==> src/rtl/uart_rx_port_pkg.sv <==
// Shared definitions for the uart_rx_port receiver: FSM state encodings and framing constants.
package uart_rx_port_pkg;

  typedef enum logic [2:0] {
    StIdle  = 3'd0,
    StStart = 3'd1,
    StData  = 3'd2,
    StStop  = 3'd3,
    StBrk   = 3'd4
  } rx_state_e;

  localparam int unsigned OVERSAMPLE = 16;
  localparam int unsigned MID_SAMPLE = 8;
  localparam int unsigned DATA_BITS  = 8;

endpackage

==> src/rtl/uart_rx_port_sync_fifo.sv <==
// Show-ahead synchronous FIFO with registered occupancy count; power-of-two DEPTH.
module uart_rx_port_sync_fifo #(
  parameter int unsigned WIDTH = 8,
  parameter int unsigned DEPTH = 16
) (
  input  logic                     clk_core,
  input  logic                     reset,
  input  logic                     push,
  input  logic [WIDTH-1:0]         push_data,
  input  logic                     pop,
  output logic [WIDTH-1:0]         pop_data,
  output logic                     full,
  output logic                     empty,
  output logic [$clog2(DEPTH):0]   count
);

  localparam int unsigned AW = $clog2(DEPTH);
  localparam int unsigned CW = AW + 1;

  logic [WIDTH-1:0] mem_q [DEPTH];
  logic [AW-1:0]    wr_ptr_q, rd_ptr_q;
  logic [CW-1:0]    count_q, count_d;
  logic             push_ok, pop_ok;

  assign full  = (count_q == CW'(DEPTH));
  assign empty = (count_q == '0);
  assign count = count_q;

  // A full FIFO still accepts a push when the head leaves in the same cycle.
  assign push_ok = push && (!full || pop);
  assign pop_ok  = pop && !empty;

  assign pop_data = empty ? '0 : mem_q[rd_ptr_q];

  always_comb begin
    count_d = count_q;
    unique case ({push_ok, pop_ok})
      2'b10:   count_d = count_q + 1'b1;
      2'b01:   count_d = count_q - 1'b1;
      default: count_d = count_q;
    endcase
  end

  always_ff @(posedge clk_core) begin
    if (reset) begin
      wr_ptr_q <= '0;
      rd_ptr_q <= '0;
      count_q  <= '0;
    end else begin
      if (push_ok) wr_ptr_q <= wr_ptr_q + 1'b1;
      if (pop_ok)  rd_ptr_q <= rd_ptr_q + 1'b1;
      count_q <= count_d;
    end
  end

  always_ff @(posedge clk_core) begin
    if (push_ok) mem_q[wr_ptr_q] <= push_data;
  end

endmodule

==> src/rtl/uart_rx_port.sv <==
// 8N1 UART receiver with 16x oversampling, RX FIFO and sticky error flags.
// Define UART_RX_CTS_EN to build the registered cts_n threshold; otherwise cts_n is tied low.
module uart_rx_port
  import uart_rx_port_pkg::*;
#(
  parameter int unsigned BAUD_DIV   = 22,
  parameter int unsigned FIFO_DEPTH = 16,
  parameter int unsigned CTS_MARGIN = 4
) (
  input  logic       clk_core,
  input  logic       reset,
  input  logic       rx,
  input  logic       rd,
  input  logic       clr_err,
  output logic [7:0] rd_data,
  output logic       rx_valid,
  output logic       frame_err,
  output logic       overrun,
  output logic       cts_n
);

  localparam int unsigned PW = $clog2(BAUD_DIV);
  localparam int unsigned CW = $clog2(FIFO_DEPTH) + 1;

  logic            rx_meta_q, rxs_q;
  rx_state_e       state_q, state_d;
  logic [PW-1:0]   presc_q, presc_d;
  logic [3:0]      tick_cnt_q, tick_cnt_d;
  logic [2:0]      bit_idx_q, bit_idx_d;
  logic [7:0]      shreg_q, shreg_d;
  logic            tick, push, frame_set, overrun_set;
  logic            frame_err_q, overrun_q;
  logic            fifo_full, fifo_empty;
  logic [CW-1:0]   fifo_count;

  always_ff @(posedge clk_core) begin
    if (reset) begin
      rx_meta_q <= 1'b1;
      rxs_q     <= 1'b1;
    end else begin
      rx_meta_q <= rx;
      rxs_q     <= rx_meta_q;
    end
  end

  assign tick = (state_q != StIdle) && (presc_q == PW'(BAUD_DIV - 1));

  always_comb begin
    state_d    = state_q;
    presc_d    = presc_q;
    tick_cnt_d = tick_cnt_q;
    bit_idx_d  = bit_idx_q;
    shreg_d    = shreg_q;
    push       = 1'b0;
    frame_set  = 1'b0;

    // Prescaler idles at zero so the first tick lands BAUD_DIV cycles after the start edge.
    if (state_q == StIdle || tick) presc_d = '0;
    else                           presc_d = presc_q + 1'b1;

    unique case (state_q)
      StIdle: begin
        if (!rxs_q) begin
          state_d    = StStart;
          tick_cnt_d = '0;
        end
      end
      StStart: begin
        if (tick) begin
          if (tick_cnt_q == 4'(MID_SAMPLE - 1)) begin
            tick_cnt_d = '0;
            bit_idx_d  = '0;
            state_d    = rxs_q ? StIdle : StData;
          end else begin
            tick_cnt_d = tick_cnt_q + 1'b1;
          end
        end
      end
      StData: begin
        if (tick) begin
          tick_cnt_d = tick_cnt_q + 1'b1;
          if (tick_cnt_q == 4'(OVERSAMPLE - 1)) begin
            shreg_d = {rxs_q, shreg_q[7:1]};
            if (bit_idx_q == 3'(DATA_BITS - 1)) state_d = StStop;
            else                                bit_idx_d = bit_idx_q + 1'b1;
          end
        end
      end
      StStop: begin
        if (tick) begin
          tick_cnt_d = tick_cnt_q + 1'b1;
          if (tick_cnt_q == 4'(OVERSAMPLE - 1)) begin
            if (rxs_q) begin
              push    = 1'b1;
              state_d = StIdle;
            end else begin
              frame_set = 1'b1;
              state_d   = StBrk;
            end
          end
        end
      end
      StBrk: begin
        if (rxs_q) state_d = StIdle;
      end
      default: state_d = StIdle;
    endcase
  end

  always_ff @(posedge clk_core) begin
    if (reset) begin
      state_q    <= StIdle;
      presc_q    <= '0;
      tick_cnt_q <= '0;
      bit_idx_q  <= '0;
      shreg_q    <= '0;
    end else begin
      state_q    <= state_d;
      presc_q    <= presc_d;
      tick_cnt_q <= tick_cnt_d;
      bit_idx_q  <= bit_idx_d;
      shreg_q    <= shreg_d;
    end
  end

  uart_rx_port_sync_fifo #(
    .WIDTH (8),
    .DEPTH (FIFO_DEPTH)
  ) u_fifo (
    .clk_core  (clk_core),
    .reset     (reset),
    .push      (push),
    .push_data (shreg_q),
    .pop       (rd),
    .pop_data  (rd_data),
    .full      (fifo_full),
    .empty     (fifo_empty),
    .count     (fifo_count)
  );

  assign rx_valid    = !fifo_empty;
  assign overrun_set = push && fifo_full && !rd;

  // Set events take priority over a same-cycle clear.
  always_ff @(posedge clk_core) begin
    if (reset) begin
      frame_err_q <= 1'b0;
      overrun_q   <= 1'b0;
    end else begin
      frame_err_q <= frame_set   | (frame_err_q & ~clr_err);
      overrun_q   <= overrun_set | (overrun_q   & ~clr_err);
    end
  end

  assign frame_err = frame_err_q;
  assign overrun   = overrun_q;

`ifdef UART_RX_CTS_EN
  logic cts_n_q;

  always_ff @(posedge clk_core) begin
    if (reset) cts_n_q <= 1'b1;
    else       cts_n_q <= (fifo_count >= CW'(FIFO_DEPTH - CTS_MARGIN));
  end

  assign cts_n = cts_n_q;
`else
  logic unused_fifo_count;
  assign unused_fifo_count = ^fifo_count;
  assign cts_n = 1'b0;
`endif

endmodule

==> config.mk <==
export PLATFORM = ihp-sg13g2
export DESIGN_NAME = uart_rx_port
export DESIGN_NICKNAME = d
export VERILOG_FILES = /design/src/rtl/uart_rx_port_pkg.sv /design/src/rtl/uart_rx_port_sync_fifo.sv /design/src/rtl/uart_rx_port.sv
export SDC_FILE = /design/constraint.sdc
export NUM_CORES = 1
export LEC_CHECK = 0
export BUFFER_PORTS_ARGS = -buffer_cell sg13g2_buf_2
export CELL_PAD_IN_SITES_DETAIL_PLACEMENT = 0
export CELL_PAD_IN_SITES_GLOBAL_PLACEMENT = 2
export CORE_MARGIN = 24
export CORE_UTILIZATION = 42
export DETAILED_ROUTE_END_ITERATION = 8
export GPL_TIMING_DRIVEN = 1
export HOLD_SLACK_MARGIN = 0.06
export MAX_ROUTING_LAYER = Metal4
export PLACE_DENSITY = 0.77
export SETUP_SLACK_MARGIN = 0.5
export SYNTH_ARGS = -nofsm -noshare
export SYNTH_HDL_FRONTEND = slang
export SYNTH_SLANG_ARGS = --single-unit
==> constraint.sdc <==
create_clock -name clk_core -period 1.4 [get_ports clk_core]
set_input_delay 0.07 -clock clk_core [delete_from_list [all_inputs] [get_ports clk_core]]
set_output_delay 0.07 -clock clk_core [all_outputs]
set_load 0.01 [all_outputs]
==> flow_summary_export.csv, run 1 <==
group,metric,value,unit
final_layout,final_util,57.0,%
yosys,synthMostInstantiatedCell,"dfrbpq_1",
worst_setup_path,cpPeakStageDelay,0.26,ns
global_routing,grt_pass1_vias,6251,
yosys,yosysWarnings,1,
worst_hold_path,hold_path.class,"input pin to flop",
yosys,synthCells,672,
floorplan,die_h,239,um
final_layout,fill_cells,1807,
yosys,synth_top_area_cell,"dfrbpq_1",
power_and_ir_drop,power,12.4,mW
yosys,yosysSeqAreaShare,54.8,%
global_routing,track_usage,9.20,%
timing,hold_violations,0,
global_routing,grt_start_max_net_pins,17,
clock_network,cts.sinks,172,
final_layout,drive_above_1_share,22.6,%
worst_setup_path,cp-start-kind,"flop",
timing,fin_skew,0.0110,ns
outcome,violations,"max-fanout violations, negative setup slack",
global_routing,grt_pass1_wl,44.2,mm
timing,worst_pin_slew,0.252,ns
power_and_ir_drop,power.density,616,nW/um^2
clock_network,cts_max_level,5,
detailed_routing,ant_nets,0,
yosys,synth-main-ff-cell,"dfrbpq_1",
outcome,status,"finished with violations",
detailed_routing,vias,5802,
timing,fin_crit,1.46,ns
power_and_ir_drop,p_leak,1100,nW
worst_setup_path,path_buf_inv,3,
detailed_routing,metal4_length,711,um
run,maxCapViolCount,0,
yosys,synth.cell_area,15400,um^2
placement,io_buffers,15,
clock_network,clkSlewWorstSetupHoldPaths,0.03,ns
yosys,yosysUniqueCellTypes,35,
floorplan,start_util,43.4,%
detailed_routing,drc_errors,0,
detailed_routing,avgViaCountPerCell,5.76,
clock_network,clock_path_buffers,3,
worst_setup_path,critical_path_class,"flop to primary output",
timing,drv_slew,0,
detailed_routing,drt-total-wl,28.7,mm
timing,fmax,683,MHz
global_routing,grt-ovfl-total,0,
floorplan,fp.dieW,239,um
detailed_routing,firstDrtPassIters,4,
floorplan,design.die.area,57300,um^2
timing,drv_fanout,1,
yosys,ys_ff_latch,172,
clock_network,numCtsBuffers,49,
worst_setup_path,cp.arrival,1.39,ns
yosys,yosysTopAreaCellShare,54.8,%
worst_setup_path,worstPathCellList,"buf_16 -> buf_16 -> mux4_1 -> mux4_1 -> and2_1 -> buf_2",
worst_setup_path,endpoint_kind,"primary output",
floorplan,core-area,35400,um^2
timing,post-route-period-util,105,%
timing,setup_slack,-0.0638,ns
worst_setup_path,cp.required,1.33,ns
timing,tns,-0.271,ns
timing,max_slew_margin,90.0,%
final_layout,area_growth,31.3,%
yosys,ys_top_cells_by_area,"dfrbpq_1, mux2_1, mux4_1",
detailed_routing,routed.top_layer,"Metal4",
power_and_ir_drop,irDropWorstVdd,0.00902,V
clock_network,clk_latency,0.38,ns
worst_setup_path,slowest_stage,"mux4_1",
placement,globalplace.congestion,0.578,
floorplan,num_io_pins,17,
placement,dpl_cell_area,17100,um^2
floorplan,tap_cells,0,
final_layout,nets,1002,
detailed_routing,wl_metal2,15.3,mm
final_layout,fin_area,20200,um^2
worst_setup_path,cp_max_fo,6,
detailed_routing,drtIter0Drc,305,
floorplan,placementRows,49,
timing,rsz0062_at_grt,"yes",
timing,setup_violations,7,
yosys,yosys-top-cells-count,"dfrbpq_1, mux2_1, buf_1",
yosys,syn_avg_cell_area,22.9,um^2
final_layout,diodes,0,
placement,hpwlAfterDp,20.2,mm
detailed_routing,routedWlPerCell,28.5,um
clock_network,clockRootBuffer,"buf_8",
clock_network,cts_tree,"done",
detailed_routing,metal3_length,12.7,mm
global_routing,antenna_found_initial,0,
worst_setup_path,cp_top_family,"multiplexers",
## per-stage QoR
step | hold WS [ns] | setup WS (ns) | instances
5_1_grt | 0.122 | -0.180 | 1007
3_3_place_gp | 0.238 | -0.00149 | 884
2_1_floorplan | 0.175 | 0.0818 | 843
4_1_cts | 0.0890 | -0.120 | 993
6_report | 0.101 | -0.0638 | 1007
3_5_place_dp | 0.243 | -0.00751 | 884
## flip-flops by register name, indices dropped and copies added (netlist names), 3 cells and up, named ones only
register,count
u_fifo.mem_q,128
shreg_q,8
presc_q,5
u_fifo.count,5
tick_cnt_q,4
u_fifo.rd_ptr_q,4
u_fifo.wr_ptr_q,4
bit_idx_q,3
state_q,3
## timing repair
action                                  CTS  global route
endpoints found under the setup margin  179           179
resized for setup                       123            37
pin swaps                                51            41
hold buffers                              4             0
setup buffers                            44            14
hold endpoints to repair                 12             0
## cell type report
cell class	instances	area (um^2)	area share [%]
Sequential cell	172	8450	41.9
Clock buffer	49	1500	7.45
Clock inverter	12	65.3	0.324
Multi-Input combinational cell	413	6580	32.6
Inverter	12	67.1	0.333
Tie cell	173	1260	6.22
Timing Repair Buffer	176	2260	11.2
## cells in the final DEF, fill, tap and decap left out, types with 7 or more instances in the layout
| cell | count |
|---|---|
| a21oi_1 | 13 |
| a21oi_2 | 18 |
| and2_1 | 8 |
| buf_1 | 81 |
| buf_16 | 23 |
| buf_2 | 44 |
| buf_8 | 67 |
| dfrbpq_1 | 160 |
| dfrbpq_2 | 12 |
| inv_1 | 23 |
| mux2_1 | 135 |
| mux4_1 | 37 |
| nand2_1 | 14 |
| nand2_2 | 15 |
| nand2b_1 | 14 |
| nand3_1 | 17 |
| nand4_1 | 12 |
| nor2_1 | 20 |
| nor2_2 | 11 |
| nor3_2 | 14 |
| nor4_2 | 10 |
| o21ai_1 | 14 |
| or2_1 | 7 |
| tiehi | 172 |
| xor2_1 | 8 |
## path summary, 6_finish.rpt
kind,start,slack [ns],depth (start not counted),endpoint
hold reg to reg,rx_meta_q,0.29,1,rxs_q
hold / removal,rd,0.10,5,u_fifo.count[2]
setup reg to reg,tick_cnt_q[2],0.04,10,shreg_q[6]
setup / recovery,flop,-0.06,6,rd_data[4]
## worst min-delay path, delay by kind of cell
family          cells  cell delay (ns)
buf+inv             1             0.09
compound gates      2             0.15
simple gates        2             0.12
## metal layers
| layer | GRT usage [%] | vias to the layer above |
|---|---|---|
| Metal5 | - | - |
| Metal4 | 0 | 0 |
| Metal2 | 16.6 | 2625 |
| Metal1 | - | 3070 |
| Metal3 | 10.7 | 107 |
## cells by family after synthesis
logic type,Yosys count,share of synthesized area (%)
DFF,172,54.8
muxes,172,25.1
AOI/OAI and AO/OA,53,3.36
and+or+nand+nor,175,10.7
buffers and inverters,85,4.74
xor gates and xnor gates,13,1.23
other,2,0.0944
## where the power goes
part,switching [mW],internal (mW)
logic,0.284,0.389
registers,0.0209,6.70
clock network,1.62,3.41
(Power assumes the default switching activity.)
==> inputs of run 2 (changes only) <==
Settings changed: REMOVE_ABC_BUFFERS set to 1, SYNTH_HIERARCHICAL set to 1.
==> run 2 against run 1 <==
Compared with the run above: the run still ends with max-fanout violations, negative setup slack unresolved; clock skew shrank 0.0032 ns; die area shrank 0.12%; critical path depth grew 5; final cell count shrank 4.7%; clock-buffer cell count is the same; setup slack lost 0.15 ns; core utilization shrank 1.8 points; wire length shrank 9.1%.
==> flow_summary_export.csv, run 2 <==
group,metric,value,unit
power_and_ir_drop,clockPowerShare,36.4,%
timing,max_slew_margin,89.0,%
power_and_ir_drop,switchingPower,2.44,mW
detailed_routing,ant_nets,0,
final_layout,regMostFlops,"u_fifo/mem_q",
worst_setup_path,cpPeakStageDelay,0.23,ns
final_layout,mostFrequentLayoutCells,"tiehi, dfrbpq_1, mux2_1, buf_8, buf_1",
worst_setup_path,cp-start-kind,"flop",
global_routing,track_usage,8.38,%
final_layout,nets,955,
timing,rsz0062_at_grt,"yes",
final_layout,diodes,0,
worst_setup_path,endpoint_kind,"flop",
power_and_ir_drop,p_leak,1140,nW
final_layout,final_util,55.2,%
worst_setup_path,cp_common_cell,"nor4_2",
power_and_ir_drop,power,13.8,mW
timing,post-route-period-util,115,%
worst_setup_path,r2r_setup_slack,-0.21,ns
timing,fin_skew,0.00782,ns
clock_network,cts.sinks,172,
timing,drv_fanout,1,
worst_setup_path,critical_path_class,"flop to flop",
yosys,yosysSeqAreaShare,54.9,%
power_and_ir_drop,irDropWorstVdd,0.0102,V
power_and_ir_drop,swShare,17.7,%
clock_network,clk_latency,0.37,ns
yosys,synth_top_area_cell,"dfrbpq_1",
power_and_ir_drop,intPower,11.3,mW
floorplan,die_h,239,um
final_layout,drive_above_1_share,20.6,%
worst_hold_path,hold_path.class,"input pin to flop",
timing,fmax,621,MHz
yosys,yosysUniqueCellTypes,39,
timing,worst_pin_slew,0.277,ns
yosys,syn_avg_cell_area,23.7,um^2
timing,setup_violations,142,
floorplan,tap_cells,0,
worst_setup_path,cp_max_fo,8,
global_routing,grt-ovfl-total,0,
run,maxCapViolCount,0,
clock_network,clkSlewWorstSetupHoldPaths,0.03,ns
power_and_ir_drop,power.density,704,nW/um^2
yosys,synthMostInstantiatedCell,"dfrbpq_1",
detailed_routing,drc_errors,0,
yosys,synth.cell_area,15300,um^2
detailed_routing,firstDrtPassIters,4,
placement,io_buffers,15,
clock_network,cts_tree,"done",
yosys,yosys-top-cells-count,"dfrbpq_1, mux2_1, nand2_1",
worst_setup_path,path_buf_inv,4,
clock_network,numCtsBuffers,49,
floorplan,placementRows,49,
clock_network,clockRootBuffer,"buf_8",
worst_setup_path,worstPathCellList,"nand3b_1 -> nor4_2 -> nand2_2 -> nor2_2 -> buf_1 -> inv_2 -> nor4_2 -> buf_2 -> nand3_1 -> buf_4 -> mux2_1",
timing,fin_hold_ws,0.0405,ns
clock_network,ctsHoldBuffers,3,
placement,hpwlAfterDp,19.0,mm
outcome,violations,"max-fanout violations, negative setup slack",
global_routing,grt_pass1_wl,40.4,mm
yosys,yosysTopAreaCellShare,54.9,%
floorplan,design.die.area,57200,um^2
timing,fin_crit,1.61,ns
yosys,synthCells,649,
final_layout,area_growth,27.2,%
clock_network,clock_path_buffers,3,
timing,setup_slack,-0.210,ns
timing,hold_violations,0,
global_routing,grt_start_max_net_pins,17,
worst_setup_path,slowest_stage,"nor4_2",
global_routing,antenna_found_initial,0,
yosys,synth-main-ff-cell,"dfrbpq_1",
detailed_routing,routedWlPerCell,27.2,um
worst_setup_path,cp.required,1.66,ns
global_routing,grt_pass1_vias,5864,
clock_network,cts_max_level,5,
floorplan,start_util,43.4,%
power_and_ir_drop,p_comb_share,13.6,%
worst_setup_path,cp.arrival,1.87,ns
placement,globalplace.congestion,0.569,
placement,post-place-ws,-0.308,ns
detailed_routing,drt-total-wl,26.1,mm
power_and_ir_drop,power_frac_seq,50.0,%
floorplan,num_io_pins,17,
final_layout,mostFrequentLayoutCell,"tiehi",
worst_setup_path,cp_top_family,"simple AND/OR/NAND/NOR gates",
yosys,ys_top_cells_by_area,"dfrbpq_1, mux2_1, mux4_1",
detailed_routing,vias,5433,
timing,drv_slew,0,
yosys,yosysWarnings,4,
final_layout,largest_register_ffs,128,
final_layout,fill_cells,1806,
detailed_routing,drtIter0Drc,204,
floorplan,core-area,35400,um^2
floorplan,fp.dieW,239,um
detailed_routing,avgViaCountPerCell,5.66,
final_layout,reg_top3,"u_fifo/mem_q x128, shreg_q x8",
timing,tns,-22.76,ns
outcome,status,"finished with violations",
yosys,ys_ff_latch,172,
[run 2: cell count changes after synthesis, sizes merged, moves of 4 or more]
cell	before	now
a22oi	1	5
nor2b	8	14
nand2	29	44
and2	8	12
a21oi	31	21
a21o	2	6
buf	73	66
nand3	17	11
nand2b	15	9
o21ai	14	8
nor3	18	13
nand4	12	7
[run 2: cell type report]
cell class              count  area (um^2)  area share (%)
multi-input cells         396         6350            32.5
repair buffers            146         1830            9.37
clock buffers              49         1500            7.70
clock inverters            12         65.3           0.334
flip-flops and latches    172         8440            43.2
tie cells                 173         1260            6.43
inverters                  12         87.1           0.446
[run 2: worst paths after layout]
kind | cells after the start | end | from
max | 11 | u_fifo/mem_q[14][4] | presc_q[2]
min | 4 | u_fifo/count[1] | rd
max reg2reg | 11 | u_fifo/mem_q[14][4] | presc_q[2]
min reg2reg | 1 | rxs_q | rx_meta_q
[run 2: per-layer routing]
layer / routed length, um / vias up / global-route usage (%)
Metal1: - / 2923 / -
Metal2: 14500 / 2442 / 15.3
Metal3: 11300 / 68 / 9.52
Metal4: 285 / 0 / 0
Metal5: 0 / - / -
[run 2: repair_timing]
action                     4_1_cts  5_1_grt
setup endpoints to repair      177      178
gates cloned                     0        0
hold endpoints to repair         9        1
pin swaps                       32       18
gates resized for setup         92       38
setup buffers                   21       12
[run 2: stage by stage]
stage               area (um^2)  std cells
floorplan                 15900        753
global placement          16900        863
detailed placement        16900        863
CTS                       19200        948
global route              19500        960
finish                    19500        960
[run 2: tightest hold or removal path: cells and delay by family]
family | cells | cell delay, ns
buf+inv | 1 | 0.08
compound gates | 1 | 0.06
simple gates | 2 | 0.17
[run 2: cell families (layout without fill, tap and decap cells)]
logic type,Yosys count,count (layout),share of synthesized area [%]
other,3,173,0.142
AND/OR/NAND/NOR,166,166,9.96
multiplexers,176,176,26.0
buffers and inverters,78,219,5.06
XOR/XNOR,12,12,1.13
AO/OA/AOI/OAI,42,42,2.79
flip-flops,172,172,54.9
[run 2: power by group through the flow]
stage | combinational [mW] | clock, mW | sequential (mW)
after floorplan | 0.870 | 0 | 7.04
after global placement | 1.32 | 0 | 6.91
after detailed placement | 1.33 | 0 | 6.92
after CTS | 1.86 | 5.06 | 6.88
after global routing | 2.01 | 5.31 | 6.88
final | 1.86 | 5.01 | 6.88
==> inputs of run 3 (changes only) <==
==> constraint.sdc (replaced) <==
create_clock -name clk_core -period 1.4 [get_ports clk_core]
set_input_delay 0.14 -clock clk_core [delete_from_list [all_inputs] [get_ports clk_core]]
set_output_delay 0.14 -clock clk_core [all_outputs]
set_load 0.01 [all_outputs]
==> run 3 against run 2 <==
Compared with the run above: die area did not move; wire length rose by 2.5%; sequential cell count did not move; the run still ends with max-fanout violations, negative setup slack unresolved; largest cell class unchanged; via count rose by 2.6%; clock power barely moved; clock skew rose by 0.0013 ns; clock-buffer cell count did not move; first-iteration DRC count fell by 4.9%; final area rose by 1.3%; highest routed layer unchanged; register-to-register slack got worse by 0.02 ns; final cell count rose by 2.2%.
==> flow_summary_export.csv, run 3 (synthesis gave the netlist of run 2 again) <==
group,metric,value,unit
outcome,status,"finished with violations",
outcome,violations,"max-fanout violations, negative setup slack",
floorplan,num_io_pins,17,
placement,hpwlAfterDp,18.9,mm
global_routing,busiest_layer,"Metal2",
final_layout,regMostFlops,"u_fifo/mem_q",
floorplan,fp.dieW,239,um
power_and_ir_drop,irDropWorstVdd,0.00705,V
global_routing,grtUsagemetal2,15.5,%
detailed_routing,drtIter0Drc,194,
worst_hold_path,hold_path_startpoint,"reset",
final_layout,drive_above_1_share,21.6,%
floorplan,design.die.area,57200,um^2
placement,globalplace.congestion,0.570,
timing,hold_violations,0,
detailed_routing,drc_errors,0,
timing,rsz0062_at_grt,"yes",
global_routing,antenna_found_initial,0,
worst_setup_path,reg2reg_from,"state_q[2]",
global_routing,grt_pass1_vias,5980,
run,maxCapViolCount,0,
clock_network,cts.sinks,172,
worst_setup_path,startpoint,"state_q[2]",
global_routing,grt_util_metal3,9.79,%
timing,drv_slew,0,
floorplan,placementRows,49,
final_layout,reg_top3,"u_fifo/mem_q x128, shreg_q x8",
worst_setup_path,critical_path_class,"flop to flop",
final_layout,area_growth,28.9,%
clock_network,cts_tree,"done",
worst_setup_path,endpoint_kind,"flop",
power_and_ir_drop,p_leak,1120,nW
global_routing,grt_start_max_net_pins,17,
detailed_routing,firstDrtPassIters,4,
timing,post-route-period-util,116,%
floorplan,tap_cells,0,
clock_network,cts_max_level,5,
global_routing,track_usage,8.53,%
worst_setup_path,cp_common_cell,"nand2_2",
placement,io_buffers,15,
worst_setup_path,cp.arrival,1.88,ns
clock_network,numCtsBuffers,49,
floorplan,die_h,239,um
placement,post-place-ws,-0.286,ns
global_routing,grt_pass1_wl,41.2,mm
clock_network,clock_path_buffers,3,
worst_setup_path,cpPeakStageDelay,0.22,ns
detailed_routing,vias,5576,
clock_network,clk_latency,0.37,ns
timing,drv_fanout,1,
worst_setup_path,cp-start-kind,"flop",
final_layout,largest_register_ffs,128,
worst_hold_path,hold_path.class,"input pin to flop",
final_layout,fill_cells,1795,
global_routing,grt-ovfl-total,0,
final_layout,diodes,0,
global_routing,metal4_usage,0,%
worst_setup_path,cp_max_fo,8,
detailed_routing,routedWlPerCell,27.2,um
detailed_routing,drt-total-wl,26.7,mm
power_and_ir_drop,power.density,699,nW/um^2
detailed_routing,avgViaCountPerCell,5.68,
clock_network,clkSlewWorstSetupHoldPaths,0.03,ns
timing,setup_violations,144,
final_layout,nets,976,
timing,max_slew_margin,89.7,%
final_layout,mostFrequentLayoutCells,"tiehi, dfrbpq_1, mux2_1, buf_1, buf_8",
timing,worst_pin_slew,0.257,ns
final_layout,final_util,55.9,%
detailed_routing,ant_nets,0,
timing,fin_crit,1.63,ns
timing,fmax,613,MHz
worst_setup_path,cp.required,1.64,ns
clock_network,clockRootBuffer,"buf_8",
worst_setup_path,slowest_stage,"nor4_2",
floorplan,start_util,43.4,%
floorplan,core-area,35400,um^2
timing,setup_slack,-0.230,ns
worst_setup_path,worstPathCellList,"nand3b_1 -> nor4_2 -> nand2_2 -> nor2_2 -> buf_2 -> nand2_2 -> nor3_2 -> nand3_1 -> buf_8 -> mux2_1",
power_and_ir_drop,power,13.8,mW
final_layout,mostFrequentLayoutCell,"tiehi",
timing,fin_skew,0.00916,ns
run 3: worst max-delay path, delay by kind of cell, from the launching register on:
kind	cells	cell delay (ns)
and+or+nand+nor	7	0.94
buffers and inverters	2	0.24
DFF	1	0.17
muxes	1	0.14
run 3: cell type report:
cell class                      instances  area, um^2  area share, %
Sequential cell                       172        8440           42.7
Multi-Input combinational cell        396        6380           32.3
Timing Repair Buffer                  167        2050           10.3
Clock buffer                           49        1500           7.60
Tie cell                              173        1260           6.35
Inverter                               12        87.1          0.440
Clock inverter                         12        65.3          0.330
run 3: worst paths after layout:
kind,depth (start not counted),end,slack [ns]
setup / recovery,10,u_fifo/mem_q[13][7],-0.23
hold / removal,3,shreg_q[0],0.11
setup reg to reg,10,u_fifo/mem_q[13][7],-0.23
hold reg to reg,1,rxs_q,0.28
run 3: repair_timing:
item                                    4_1_cts  5_1_grt
pin swaps                                    46       27
hold buffers                                  3        0
setup buffers                                37       19
endpoints found under the setup margin      178      178
resized for setup                            96       41
hold endpoints to repair                      8        0
cloned                                        0        0
run 3: through the flow:
step	std cells	TNS [ns]	hold WS [ns]	area, um^2
after floorplan	753	-43.97	0.193	15900
after global routing	981	-42.86	0.111	19800
after CTS	962	-24.61	0.0867	19300
final	981	-22.64	0.110	19800
after detailed placement	861	-31.25	0.272	17000
after global placement	861	-28.15	0.271	17000
run 3: where the power goes:
| group | internal, mW | switching (mW) |
|---|---|---|
| Sequential | 6.81 | 0.0576 |
| Clock | 3.41 | 1.59 |
| Combinational | 1.14 | 0.815 |
run 3: metal layers:
layer | wire length, um | vias up
Metal5 | 0 | -
Metal4 | 290 | 0
Metal3 | 11600 | 60
Metal2 | 14800 | 2547
Metal1 | - | 2969
